### config.mk
export PLATFORM = asap7
export DESIGN_NAME = mem_arbiter
export DESIGN_NICKNAME = d
export VERILOG_FILES = /design/src/rtl/mem_pkg.sv /design/src/rtl/mem_arbiter_arb_prio.sv /design/src/rtl/mem_arbiter.sv
export SDC_FILE = /design/constraint.sdc
export NUM_CORES = 1
export LEC_CHECK = 0
export ABC_AREA = 1
export BUFFER_PORTS_ARGS = -buffer_cell BUFx2_ASAP7_75t_R
export CORE_MARGIN = 1
export CORE_UTILIZATION = 45
export CORNER = BC
export DETAILED_ROUTE_END_ITERATION = 10
export GPL_TIMING_DRIVEN = 0
export PLACE_DENSITY = 0.82
export RECOVER_POWER = 25
export SETUP_SLACK_MARGIN = 20.0
export SLEW_MARGIN = 10
export SYNTH_ARGS = -nofsm -noshare
export SYNTH_HDL_FRONTEND = slang
export SYNTH_SLANG_ARGS = --single-unit
### constraint.sdc
# times in ps, capacitances in fF
create_clock -name clk -period 530 [get_ports clk]
set_clock_uncertainty 10 [all_clocks]
set_input_delay 53 -clock clk [delete_from_list [all_inputs] [get_ports clk]]
set_output_delay 53 -clock clk [all_outputs]
set_load 1 [all_outputs]
### src/rtl/mem_pkg.sv
// Shared types for the fetch/data memory arbiter.
package mem_pkg;

  typedef enum logic [1:0] {
    IDLE = 2'd0,
    WAIT = 2'd1,
    DONE = 2'd2
  } state_t;

  typedef enum logic {
    SEL_IF = 1'b0,
    SEL_D  = 1'b1
  } sel_t;

  // Wide enough for latency counts up to 4 and burst counts up to 15.
  localparam int LAT_W   = 3;
  localparam int BURST_W = 4;

endpackage

### src/rtl/mem_arbiter_arb_prio.sv
// Data-over-fetch priority with a burst counter that forces a fetch grant
// after MAX_DBURST back-to-back data grants while fetch is waiting.
module arb_prio import mem_pkg::*; #(
  parameter int MAX_DBURST = 4
) (
  input  logic clk,
  input  logic reset,
  input  logic en,
  input  logic if_req,
  input  logic d_req,
  output logic gnt_if,
  output logic gnt_d
);

  logic [BURST_W-1:0] burst_cnt;
  logic               fetch_turn;

  assign fetch_turn = if_req && (burst_cnt == BURST_W'(MAX_DBURST));
  assign gnt_d      = en && d_req && !fetch_turn;
  assign gnt_if     = en && if_req && !gnt_d;

  always_ff @(posedge clk) begin
    if (reset) begin
      burst_cnt <= '0;
    end else if (gnt_if) begin
      burst_cnt <= '0;
    end else if (en && !if_req) begin
      burst_cnt <= '0;
    end else if (gnt_d && if_req && (burst_cnt != BURST_W'(MAX_DBURST))) begin
      burst_cnt <= burst_cnt + 1'b1;
    end
  end

endmodule

### src/rtl/mem_arbiter.sv
// Shares one single-ported memory between instruction fetch and load/store,
// one access outstanding at a time.
//
// state | meaning
// IDLE  | memory free; grant issued combinationally with the mem_en strobe
// WAIT  | access outstanding, counting MEM_LAT cycles
// DONE  | winner's valid pulses, read data visible
module mem_arbiter import mem_pkg::*; #(
  parameter int MEM_LAT    = 1,
  parameter int MAX_DBURST = 4
) (
  input  logic        clk,
  input  logic        reset,
  input  logic        if_req,
  input  logic [31:0] if_addr,
  output logic        if_ready,
  output logic        if_valid,
  output logic [31:0] if_rdata,
  input  logic        d_req,
  input  logic        d_we,
  input  logic [31:0] d_addr,
  input  logic [31:0] d_wdata,
  output logic        d_ready,
  output logic        d_valid,
  output logic [31:0] d_rdata,
  output logic        mem_en,
  output logic        mem_we,
  output logic [31:0] mem_addr,
  output logic [31:0] mem_wdata,
  input  logic [31:0] mem_rdata,
  output logic        stall
);

  state_t           state;
  logic [LAT_W-1:0] lat_cnt;
  sel_t             sel_q;
  logic             we_q;
  logic [31:0]      addr_q;
  logic [31:0]      wdata_q;
  logic             arb_en;
  logic             gnt_if;
  logic             gnt_d;

  assign arb_en = (state == IDLE) && !reset;

  arb_prio #(.MAX_DBURST(MAX_DBURST)) u_arb_prio (
    .clk    (clk),
    .reset  (reset),
    .en     (arb_en),
    .if_req (if_req),
    .d_req  (d_req),
    .gnt_if (gnt_if),
    .gnt_d  (gnt_d)
  );

  // Bus is driven straight from the winner on the grant cycle, then from the held copy.
  assign if_ready  = gnt_if;
  assign d_ready   = gnt_d;
  assign mem_en    = gnt_if || gnt_d;
  assign mem_we    = gnt_d && d_we;
  assign mem_addr  = gnt_d ? d_addr : (gnt_if ? if_addr : addr_q);
  assign mem_wdata = mem_en ? d_wdata : wdata_q;

  assign stall = !reset && ((if_req && !if_valid) || (d_req && !d_valid));

  always_ff @(posedge clk) begin
    if (reset) begin
      state    <= IDLE;
      lat_cnt  <= '0;
      sel_q    <= SEL_IF;
      we_q     <= 1'b0;
      addr_q   <= '0;
      wdata_q  <= '0;
      if_valid <= 1'b0;
      d_valid  <= 1'b0;
      if_rdata <= '0;
      d_rdata  <= '0;
    end else begin
      if_valid <= 1'b0;
      d_valid  <= 1'b0;
      case (state)
        IDLE: begin
          if (gnt_if || gnt_d) begin
            state   <= WAIT;
            lat_cnt <= '0;
            sel_q   <= gnt_d ? SEL_D : SEL_IF;
            we_q    <= gnt_d && d_we;
            addr_q  <= gnt_d ? d_addr : if_addr;
            wdata_q <= d_wdata;
          end
        end
        WAIT: begin
          // mem_rdata is valid in the last WAIT cycle; capture so it lines up with valid.
          if (lat_cnt == LAT_W'(MEM_LAT - 1)) begin
            state <= DONE;
            if (sel_q == SEL_D) begin
              d_valid <= 1'b1;
              if (!we_q) d_rdata <= mem_rdata;
            end else begin
              if_valid <= 1'b1;
              if_rdata <= mem_rdata;
            end
          end else begin
            lat_cnt <= lat_cnt + 1'b1;
          end
        end
        DONE:    state <= IDLE;
        default: state <= IDLE;
      endcase
    end
  end

endmodule
==> run metrics, run 1 <==
die height=17.43 um; Placeable Area=between 200 and 250 sq um; critical register-to-register path startpoint=state[1]; top post-synthesis cells by area=DFFHQNx1 38%, NAND2x1 8.6%, AOI21x1 7.7%, OAI21x1 7.2%, NOR2x1 6.4%; Initial Utilization=46.05%; Cell Rows=56; startpoint types=flop; clock-pin slew on the worst setup and hold paths=13 ps; Syn Inst Count=860; root buffer cell=BUFx4; top cells by count, synth=141 x DFFHQNx1, 105 x NAND2x1, 79 x INVx1; fin crit period=between 300 and 400 ps; WHS Endpoint=addr_q[24]; Synthesized Nets=993; grt ovf=0; GP Congestion=0.5507; setup ws final=between 150 and 200 ps; filler cell count=around 1200; largest net degree at the start of global routing=17; Seq cells post-synth=141; Async SR Flop Fraction=0%; Synth Flop Type=DFFHQNx1; VDD IR-drop max=2.729 mV; period utilisation layout=approximately 66%; HP Start=d_addr[24]; Syn. warnings=1; Crit Path Category=flop to primary output; die area=303.8 sq um; Final setup violation count=0; Sink Count=141; die width=between 15 and 20 um; number of port buffers=266; Routed wire per std cell=a little under 2 um; Power Density=8545 nW/um^2; CTS tree=built; DR iter-0 viols=104; pre-CTS setup slack=237.8 ps; Final #Nets=roughly 1300; H-tree Lvls=4; Req. time, crit path=~470 ps; Leak Pwr=between 80 and 90 nW; hold path depth=3; Antenna Nets Post-Route=0; share of post-route cells with drive strength above 1=41.56%; Clock Tree Buf Depth=2; WL final=2.599 mm; Critical Path AT=287 ps; status=complete, no violations; Fin Setup TNS=0 ps; DRC Markers=0; most common cell in the synthesized netlist=DFFHQNx1; R2R depth=8; vias in the first global route=8322; RSZ-0062 raised after global routing=no; n_diodes=0; total of max-cap violations=0; area leader, netlist=DFFHQNx1; io pins=268; First-pass DRT Iterations=3; post-synth cell types=23; R2R Setup Slk=between 300 and 400 ps; Area Growth Syn to Fin=31.67%; first-pass GRT wire length=4.027 mm; DP HPWL=1.978 mm; CP Max Fanout=10; Max Transition Viols Final=0; CP Capture Type=primary output; Fin. Hold Viols=0; TritonCTS Buffers=17; average size of a mapped cell=between 0.1 and 0.15 sq um; vias=8601; Syn Std Cell Area=107.2 sq um; Seq/Total Area, Yosys=38.37%; post-synth top area share=38.37%; Worst-Margin Slew=57.27 ps; reg-to-reg endpoint=addr_q[27]; final instance area=about 140 sq um; Clk Latency, worst-skew pair=62 ps; max_slew headroom=82.10%; Hold WC Path Type=input pin to flop; multi-input logic area=57.59 sq um; Seq. cell area=41.12 sq um; Tot GR Track Use=10.27%; Post-DP Area=129.8 sq um; via density per instance=6.457; fmax=2859 MHz
-- worst max path at each step --
stage	from	endpoint	slack, ps	cells after the start
floorplan	reset	mem_wdata[0]	276	8
global placement	reset	mem_wdata[3]	238	9
detailed placement	reset	mem_wdata[1]	238	9
CTS	state[1]	mem_wdata[1]	184	9
global route	state[1]	mem_wdata[4]	164	9
finish	state[1]	mem_wdata[3]	180	9
-- per-stage QoR --
step	power, mW	utilization (%)	hold WS (ps)	std cells
after floorplan	0.6514	-	31.49	860
after global placement	0.7389	55.79	32.31	1238
after detailed placement	0.7406	55.79	32.33	1238
after CTS	1.211	60.54	0.03424	1328
after global routing	1.236	60.64	0.2001	1332
final	1.206	60.64	2.241	1332
-- timing repair --
action	4_1_cts	5_1_grt
hold buffers	58	4
setup endpoints to repair	0	0
setup buffers	0	0
endpoints found under the hold margin	79	4
resized for setup	0	0
-- routing by layer --
metal	GRT usage, %	wire [um]	up-vias
M4	4.911	343	156
M5	3.383	129	0
M6	0	0	0
M3	20.04	1194	571
M2	22.03	930	4420
M1	-	-	3454
M7	0	0	-
-- cells by family (layout without fill, tap and decap cells) --
group	count (synthesis)	in the layout	synth area share [%]
buf+inv	144	504	7.837
xor+xnor	3	3	0.4490
flops	141	141	38.37
simple gates	364	364	32.56
compound gates	208	208	20.79
-- cell usage in the layout (no fill, tap or decap), drive strengths merged, types with 4 or more instances in the layout --
cell type / n
NAND3: 35
NOR2: 81
AO21: 67
NAND2: 108
OAI21: 66
DFFHQN: 141
BUF: 412
INV: 88
AOI21: 71
CKINVDC: 4
AND2: 69
AND3: 67
-- worst max-delay path, cell delays in order (launching register included) --
cell	delay, ps
DFFHQNx1	41
NAND2x1	24
NOR2x2	24
NAND2x2	24
INVx3	15
NOR2x2	20
BUFx3	29
NAND2x1	11
AND2x2	17
BUFx2	14
-- power breakdown --
| group | internal [mW] | switching [mW] | total (mW) |
|---|---|---|---|
| clock network | 0.272 | 0.195 | 0.468 |
| registers | 0.441 | 0.0131 | 0.454 |
| logic | 0.136 | 0.148 | 0.284 |
-- state kept, by name, summed over array words and instances, names as in the netlist --
name / count
addr_q: 32
d_rdata: 32
d_valid: 1
if_rdata: 32
if_valid: 1
lat_cnt: 3
sel_q: 1
state: 2
u_arb_prio.burst_cnt: 4
wdata_q: 32
we_q: 1
-- layout make-up --
type / instances / share of cell area [%]
buffer: 63 / 3.410
timing repair buffer: 328 / 16.95
tap: 112 / 2.315
inverter: 81 / 2.542
clock inverter: 11 / 1.498
sequential: 141 / 29.14
multi-input combinational: 575 / 40.81
clock buffer: 21 / 3.337
Note: power is estimated with default switching activity, not from simulation.
==> run 2, diff against run 1 <==
==> constraint.sdc (replaced) <==
# times in ps, capacitances in fF
create_clock -name clk -period 350 [get_ports clk]
set_clock_uncertainty 10 [all_clocks]
set_input_delay 35 -clock clk [delete_from_list [all_inputs] [get_ports clk]]
set_output_delay 35 -clock clk [all_outputs]
set_load 1 [all_outputs]
==> run 2 against run 1 <==
  * Die area unchanged
  * Non-clock buffer count increased by 176
  * Via count increased by 11%
  * Wire length increased by 11%
  * Worst setup slack got worse by 150 ps
  * Design area increased by 9.2%
  * Count of clock-buffer cells in the layout unchanged
  * Clock power increased by 52%
  * Power increased by 56%
  * Critical path depth unchanged
  * First-iteration DRC count increased by 7.7%
  * Utilization increased by 5.6 points
==> run metrics, run 2 (synthesis gave the netlist of run 1 again) <==
final cell count without fillers=1508 (was 1332); startpoint types=flop (unchanged); Hold WC Path Type=input pin to flop (unchanged); Worst-Margin Slew=57.34 ps (was 57.27 ps); Leak Pwr=96.58 nW (was 88.35 nW); vias in the first global route=9282 (was 8322); commonest non-fill, non-tap cell in the layout=BUFx2 (unchanged); Antenna Nets Post-Route=0 (unchanged); CP Capture Type=primary output (unchanged); die width=17.43 um (unchanged); period utilisation layout=90.10%; Total Power=1.881 mW (was 1.206 mW); die area=303.8 sq um (unchanged); Max Transition Viols Final=0 (unchanged); fin crit period=315.4 ps; Fin Setup TNS=0 ps (unchanged); Placeable Area=232.7 sq um (unchanged); Critical Path AT=270 ps (was 287 ps); Power Density=12210 nW/um^2 (was 8545 nW/um^2); number of port buffers=266 (unchanged); H-tree Lvls=4 (unchanged); Cell Rows=56 (unchanged); GP Congestion=0.5507 (unchanged); First-pass DRT Iterations=4 (was 3); filler cell count=1083 (was 1176); total of max-cap violations=0 (unchanged); Clk Latency, worst-skew pair=62 ps (about the same); worst hold slack=1.772 ps (was 2.241 ps); first-pass GRT wire length=4.475 mm (was 4.027 mm); placed cell count=1238 (unchanged); pre-CTS setup slack=87.91 ps (was 237.8 ps); clock-pin slew on the worst setup and hold paths=15 ps (was 13 ps); setup ws final=34.64 ps (was 180.2 ps); CP Max Fanout=10 (unchanged); Post-DP Area=129.8 sq um (unchanged); Clock Tree Buf Depth=2 (unchanged); via density per instance=6.347 (was 6.457); Initial Utilization=46.05% (unchanged); WL final=2.880 mm (was 2.599 mm); final instance area=154.0 sq um (was 141.1 sq um); share of post-route cells with drive strength above 1=49.00% (was 41.56%); n_diodes=0 (unchanged); Routed wire per std cell=1.910 um (was 1.951 um); die height=17.43 um (unchanged); PostCTS Resize Cnt=0 (unchanged); fmax=3171 MHz; hold path depth=5 (was 3); TritonCTS Buffers=17 (unchanged); Final #Nets=1516 (was 1340); root buffer cell=BUFx4 (unchanged); max_slew headroom=82.08% (was 82.10%); status=complete, no violations (unchanged); Tot GR Track Use=11.39% (was 10.27%); vias=9572 (was 8601); R2R depth=9 (was 8); largest net degree at the start of global routing=17 (unchanged); Fin. Hold Viols=0 (unchanged); DRC Markers=0 (unchanged); io pins=268 (unchanged); VDD IR-drop max=4.176 mV (was 2.729 mV); Sink Count=141 (unchanged); Final setup violation count=0 (unchanged); most frequent cells in the layout=554 x BUFx2, 141 x DFFHQNx1, 105 x NAND2x1 (was 380 x BUFx2, 141 x DFFHQNx1, 106 x NAND2x1); Req. time, crit path=305 ps (was 467 ps); Crit Path Category=flop to primary output (unchanged); RSZ-0062 raised after global routing=no (unchanged); Area Growth Syn to Fin=43.73% (was 31.67%); grt ovf=0 (unchanged); CTS tree=built (unchanged); DP HPWL=1.978 mm (unchanged); DR iter-0 viols=112 (was 104); Core Util, Final=66.19% (was 60.64%)
## run 2: critical path, cell delays in order (launching register included)
cell and delay, ps:
DFFHQNx1 45, NAND2x2 18, NOR2x2 20, NAND2x2 17, INVx3 12, NOR2x2 19, BUFx3 29, NAND2x1 12
AND2x2 17, BUFx2 14
## run 2: per-layer routing
layer / routed length [um] / GRT usage (%) / up-vias
M7: 0 / 0 / -
M6: 0 / 0 / 0
M5: 150 / 3.944 / 0
M4: 383 / 5.015 / 170
M3: 1365 / 23.06 / 682
M2: 981 / 23.61 / 4914
M1: - / - / 3806
## run 2: cell type report
class	count	area (sq um)	share of cell area (%)
Clock inverter	11	2.114	1.373
Inverter	81	3.587	2.329
Sequential cell	141	41.12	26.69
Clock buffer	21	4.709	3.058
Buffer	63	4.811	3.124
Tap cell	112	3.266	2.120
Multi-Input combinational cell	575	57.65	37.43
Timing Repair Buffer	504	36.77	23.87
## run 2: report_power, final
group	switching, mW	internal, mW
logic	0.239	0.242
registers	0.0203	0.668
clock network	0.299	0.412
total	0.558	1.32
## run 2: what timing repair did
action | CTS | global route
setup endpoints to repair | 0 | 57
hold buffers | 225 | 11
setup buffers | 0 | 2
endpoints found under the hold margin | 129 | 11
## run 2: path summary, 6_finish.rpt
kind / start / to / slack (ps)
setup / recovery: state[1] / mem_wdata[7] / 35
hold reg to reg: wdata_q[31] / wdata_q[31] / 33
setup reg to reg: state[1] / addr_q[16] / 127
hold / removal: mem_rdata[28] / if_rdata[28] / 2
==> run 3, diff against run 2 <==
--- a/config.mk
+++ b/config.mk
@@ -5,14 +5,13 @@
 export SDC_FILE = /design/constraint.sdc
 export NUM_CORES = 1
 export LEC_CHECK = 0
-export ABC_AREA = 1
 export BUFFER_PORTS_ARGS = -buffer_cell BUFx2_ASAP7_75t_R
 export CORE_MARGIN = 1
 export CORE_UTILIZATION = 45
 export CORNER = BC
 export DETAILED_ROUTE_END_ITERATION = 10
 export GPL_TIMING_DRIVEN = 0
-export PLACE_DENSITY = 0.82
+export PLACE_DENSITY = 0.72
 export RECOVER_POWER = 25
 export SETUP_SLACK_MARGIN = 20.0
 export SLEW_MARGIN = 10
==> run 3 against run 2 <==
  * Synthesized cell count is 0.12% higher
  * Sequential share of layout area shrank 0.40 points
  * Wire length rose by 5.1%
  * Power fell by 1.7%
  * Count of clock-buffer cells in the layout down 2
  * Non-clock buffer count is 3 higher
  * Register-to-register slack better by 5 ps
  * Flip-flop and latch count unchanged
  * Sequential power down 2%
  * Worst setup slack better by 3.4 ps
  * Die area up 1.8%
  * Critical path type unchanged
  * Critical endpoint is now mem_wdata[23]
  * Largest cell class unchanged
  * Largest power group unchanged
==> run metrics, run 3 <==
hold_buf cts=227 (was 225); final cell count without fillers=1500 (was 1508); crit-path cells=OA211x2 -> NAND2x2 -> INVx5 -> BUFx6f -> NOR2x1 -> OR2x2 -> BUFx2 (was NAND2x2 -> NOR2x2 -> NAND2x2 -> INVx3 -> NOR2x2 -> BUFx3 -> NAND2x1 -> AND2x2 -> BUFx2); vias=10080 (was 9572); number of port buffers=266 (unchanged); Async SR Flop Fraction=0% (unchanged); Clk Latency, worst-skew pair=63 ps (was 62 ps); startpoint types=flop (unchanged); First-pass DRT Iterations=4 (unchanged); Final #Nets=1506 (was 1516); Area Growth Syn to Fin=43.01% (was 43.73%); Crit Path Category=flop to primary output (unchanged); final instance area=156.4 sq um (was 154.0 sq um); DR iter-0 viols=153 (was 112); CP Max Fanout=10 (unchanged); Req. time, crit path=305 ps (about the same); die height=17.59 um (was 17.43 um); Int Pwr=1.310 mW (was 1.322 mW); Post-CTS Setup Inserts=0 (unchanged); Worst-Margin Slew=64.35 ps (was 57.34 ps); clock-pin slew on the worst setup and hold paths=13 ps (was 15 ps); Power Density=11820 nW/um^2 (was 12210 nW/um^2); Leak Pwr=98.68 nW (was 96.58 nW); max_slew headroom=79.89% (was 82.08%); via density per instance=6.721 (was 6.347); root buffer cell=BUFx4 (unchanged); status=complete, no violations (unchanged); Syn Inst Count=861 (was 860); GP Congestion=0.5588 (was 0.5507); die area=309.3 sq um (was 303.8 sq um); Cell Rows=57 (was 56); Initial Utilization=45.68% (was 46.05%); post-synth cell types=33 (was 23); Clock Tree Buf Depth=2 (unchanged); io pins=268 (unchanged); switching part of the total power=29.12% (was 29.70%); period utilisation layout=89.14% (was 90.10%); WL final=3.027 mm (was 2.880 mm); worst setup path start=state[0] (was state[1]); filler cell count=1247 (was 1083); DP HPWL=2.094 mm (was 1.978 mm); reg-to-reg endpoint=addr_q[26] (was addr_q[16]); post-synth top area share=37.61% (was 38.37%); delay-heaviest family, CP=simple AND/OR/NAND/NOR gates (unchanged); combinational fraction of design power=24.6% (was 25.5%); Max Transition Viols Final=0 (unchanged); fmax=3205 MHz (was 3171 MHz); Worst path slowest cell=DFFHQNx1 (unchanged); Placeable Area=239.3 sq um (was 232.7 sq um); most frequent cells in the layout=551 x BUFx2, 141 x DFFHQNx1, 108 x INVx1 (was 554 x BUFx2, 141 x DFFHQNx1, 105 x NAND2x1); CP Capture Type=primary output (unchanged); placed cell count=1241 (was 1238); DRC Markers=0 (unchanged); Post-DP Area=132.1 sq um (was 129.8 sq um); M3 WL=1.454 mm (was 1.365 mm); worst hold slack=1.962 ps (was 1.772 ps); H-tree Lvls=4 (unchanged); top post-synthesis cells by area=DFFHQNx1 38%, OA21x2 9.3%, OA211x2 7.1%, AO211x2 6.8%, NAND2x1 5.5% (was DFFHQNx1 38%, NAND2x1 8.6%, AOI21x1 7.7%, OAI21x1 7.2%, NOR2x1 6.4%); Routed wire per std cell=2.018 um (was 1.910 um); switching power=0.5384 mW (was 0.5585 mW); PostCTS Resize Cnt=0 (unchanged); Syn. warnings=1 (unchanged); VDD IR-drop max=5.139 mV (was 4.176 mV); Syn Std Cell Area=109.3 sq um (was 107.2 sq um); largest net degree at the start of global routing=18 (was 17); Worst Setup EP=mem_wdata[23] (was mem_wdata[7]); total of max-cap violations=0 (unchanged); Critical Path AT=267 ps (was 270 ps); Tot GR Track Use=11.82% (was 11.39%); area leader, netlist=DFFHQNx1 (unchanged); average size of a mapped cell=0.1270 sq um (was 0.1246 sq um); Routed M2 length=1.114 mm (was 981 um); Synth Flop Type=DFFHQNx1 (unchanged); RSZ-0062 raised after global routing=no (unchanged); most common cell in the synthesized netlist=DFFHQNx1 (unchanged); vias in the first global route=9781 (was 9282); Antenna Nets Post-Route=0 (unchanged); CTS tree=built (unchanged); WP buf/inv=3 (unchanged); Fin. Hold Viols=0 (unchanged); grt ovf=0 (unchanged); R2R Setup Slk=131 ps (was 127 ps); die width=17.59 um (was 17.43 um); M4 wire length=323 um (was 383 um); R2R depth=6 (was 9); TritonCTS Buffers=17 (unchanged); fin crit period=312.0 ps (was 315.4 ps); Max stage delay on crit path=50 ps (was 45 ps); top cells by count, synth=141 x DFFHQNx1, 108 x INVx1, 100 x OA21x2 (was 141 x DFFHQNx1, 105 x NAND2x1, 79 x INVx1); Fin Setup TNS=0 ps (unchanged); Total Power=1.849 mW (was 1.881 mW); clock share of power=38.7% (was 37.8%); Final setup violation count=0 (unchanged); commonest non-fill, non-tap cell in the layout=BUFx2 (unchanged); Hold WC Path Type=input pin to flop (unchanged); WP depth=7 (was 9); Sink Count=141 (unchanged); Seq/Total Area, Yosys=37.61% (was 38.37%); n_diodes=0 (unchanged); first-pass GRT wire length=4.727 mm (was 4.475 mm); sequential power share=36.7% (was 36.6%); critical register-to-register path startpoint=state[0] (was state[1]); Seq cells post-synth=141 (unchanged); share of post-route cells with drive strength above 1=62.99% (was 49.00%); Synthesized Nets=994 (was 993)
==> run 3: cell types whose count changed in the layout (fill, tap and decap cells not counted), sizes merged, moves of 34 or more <==
cell | previous run | this run
OA21 | 3 | 100
NOR2 | 81 | 35
AND2 | 69 | 9
OA211 | 0 | 67
AOI21 | 71 | 0
NAND2 | 108 | 70
OAI21 | 66 | 1
OR3 | 0 | 37
AO21 | 67 | 33
NAND3 | 35 | 1
==> run 3: worst min-delay path by stage <==
stage / start / endpoint / slack (ps) / cells after the start
4_1_cts: reset / state[1] / 0.06 / 4
2_1_floorplan: sel_q / d_valid / 28 / 1
3_5_place_dp: sel_q / d_valid / 29 / 1
3_3_place_gp: sel_q / d_valid / 28 / 1
6_report: reset / state[1] / 2 / 4
5_1_grt: reset / state[1] / 0.4 / 4
==> run 3: cells by family after synthesis <==
kind of cell	share of synthesized area, %
AO/OA/AOI/OAI	26.90
buffers and inverters	10.47
flip-flops	37.61
XOR/XNOR	0.2934
AND/OR/NAND/NOR	24.74
==> run 3: power by group through the flow <==
stage | logic, mW | registers, mW | clock network (mW)
after floorplan | 0.267 | 0.696 | 0
after global placement | 0.388 | 0.697 | 0
after detailed placement | 0.388 | 0.698 | 0
after CTS | 0.454 | 0.679 | 0.720
after global routing | 0.474 | 0.680 | 0.737
final | 0.455 | 0.678 | 0.715
==> run 3: through the flow <==
stage	util (%)	worst slack (ps)
2_1_floorplan	-	136.6
3_3_place_gp	55.17	109.3
3_5_place_dp	55.17	108.5
4_1_cts	65.33	40.67
5_1_grt	65.33	27.63
6_report	65.33	38.02
==> run 3: metal layers <==
layer	part of all wire [%]	vias up	global-route usage (%)
M7	0	-	0
M2	37	5259	26.32
M4	11	175	3.862
M3	48	686	24.13
M1	-	3961	-
M5	4.4	0	3.293
M6	0	0	0
==> run 3: final cells by class <==
class | instances | area, sq um | share of cell area (%)
multi-input cells | 533 | 56.77 | 36.31
flip-flops and latches | 141 | 41.12 | 26.30
repair buffers | 493 | 35.94 | 22.99
plain buffers | 77 | 6.561 | 4.196
inverters | 110 | 4.884 | 3.124
clock buffers | 19 | 4.243 | 2.714
clock inverters | 13 | 3.514 | 2.247
well taps | 114 | 3.324 | 2.126
==> run 3: worst reg2reg max path, delay by kind of cell (launching register included) <==
family / cells / stage delay (ps)
DFF: 1 / 50
buffers and inverters: 2 / 39
AOI/OAI and AO/OA: 2 / 66
and+or+nand+nor: 2 / 47
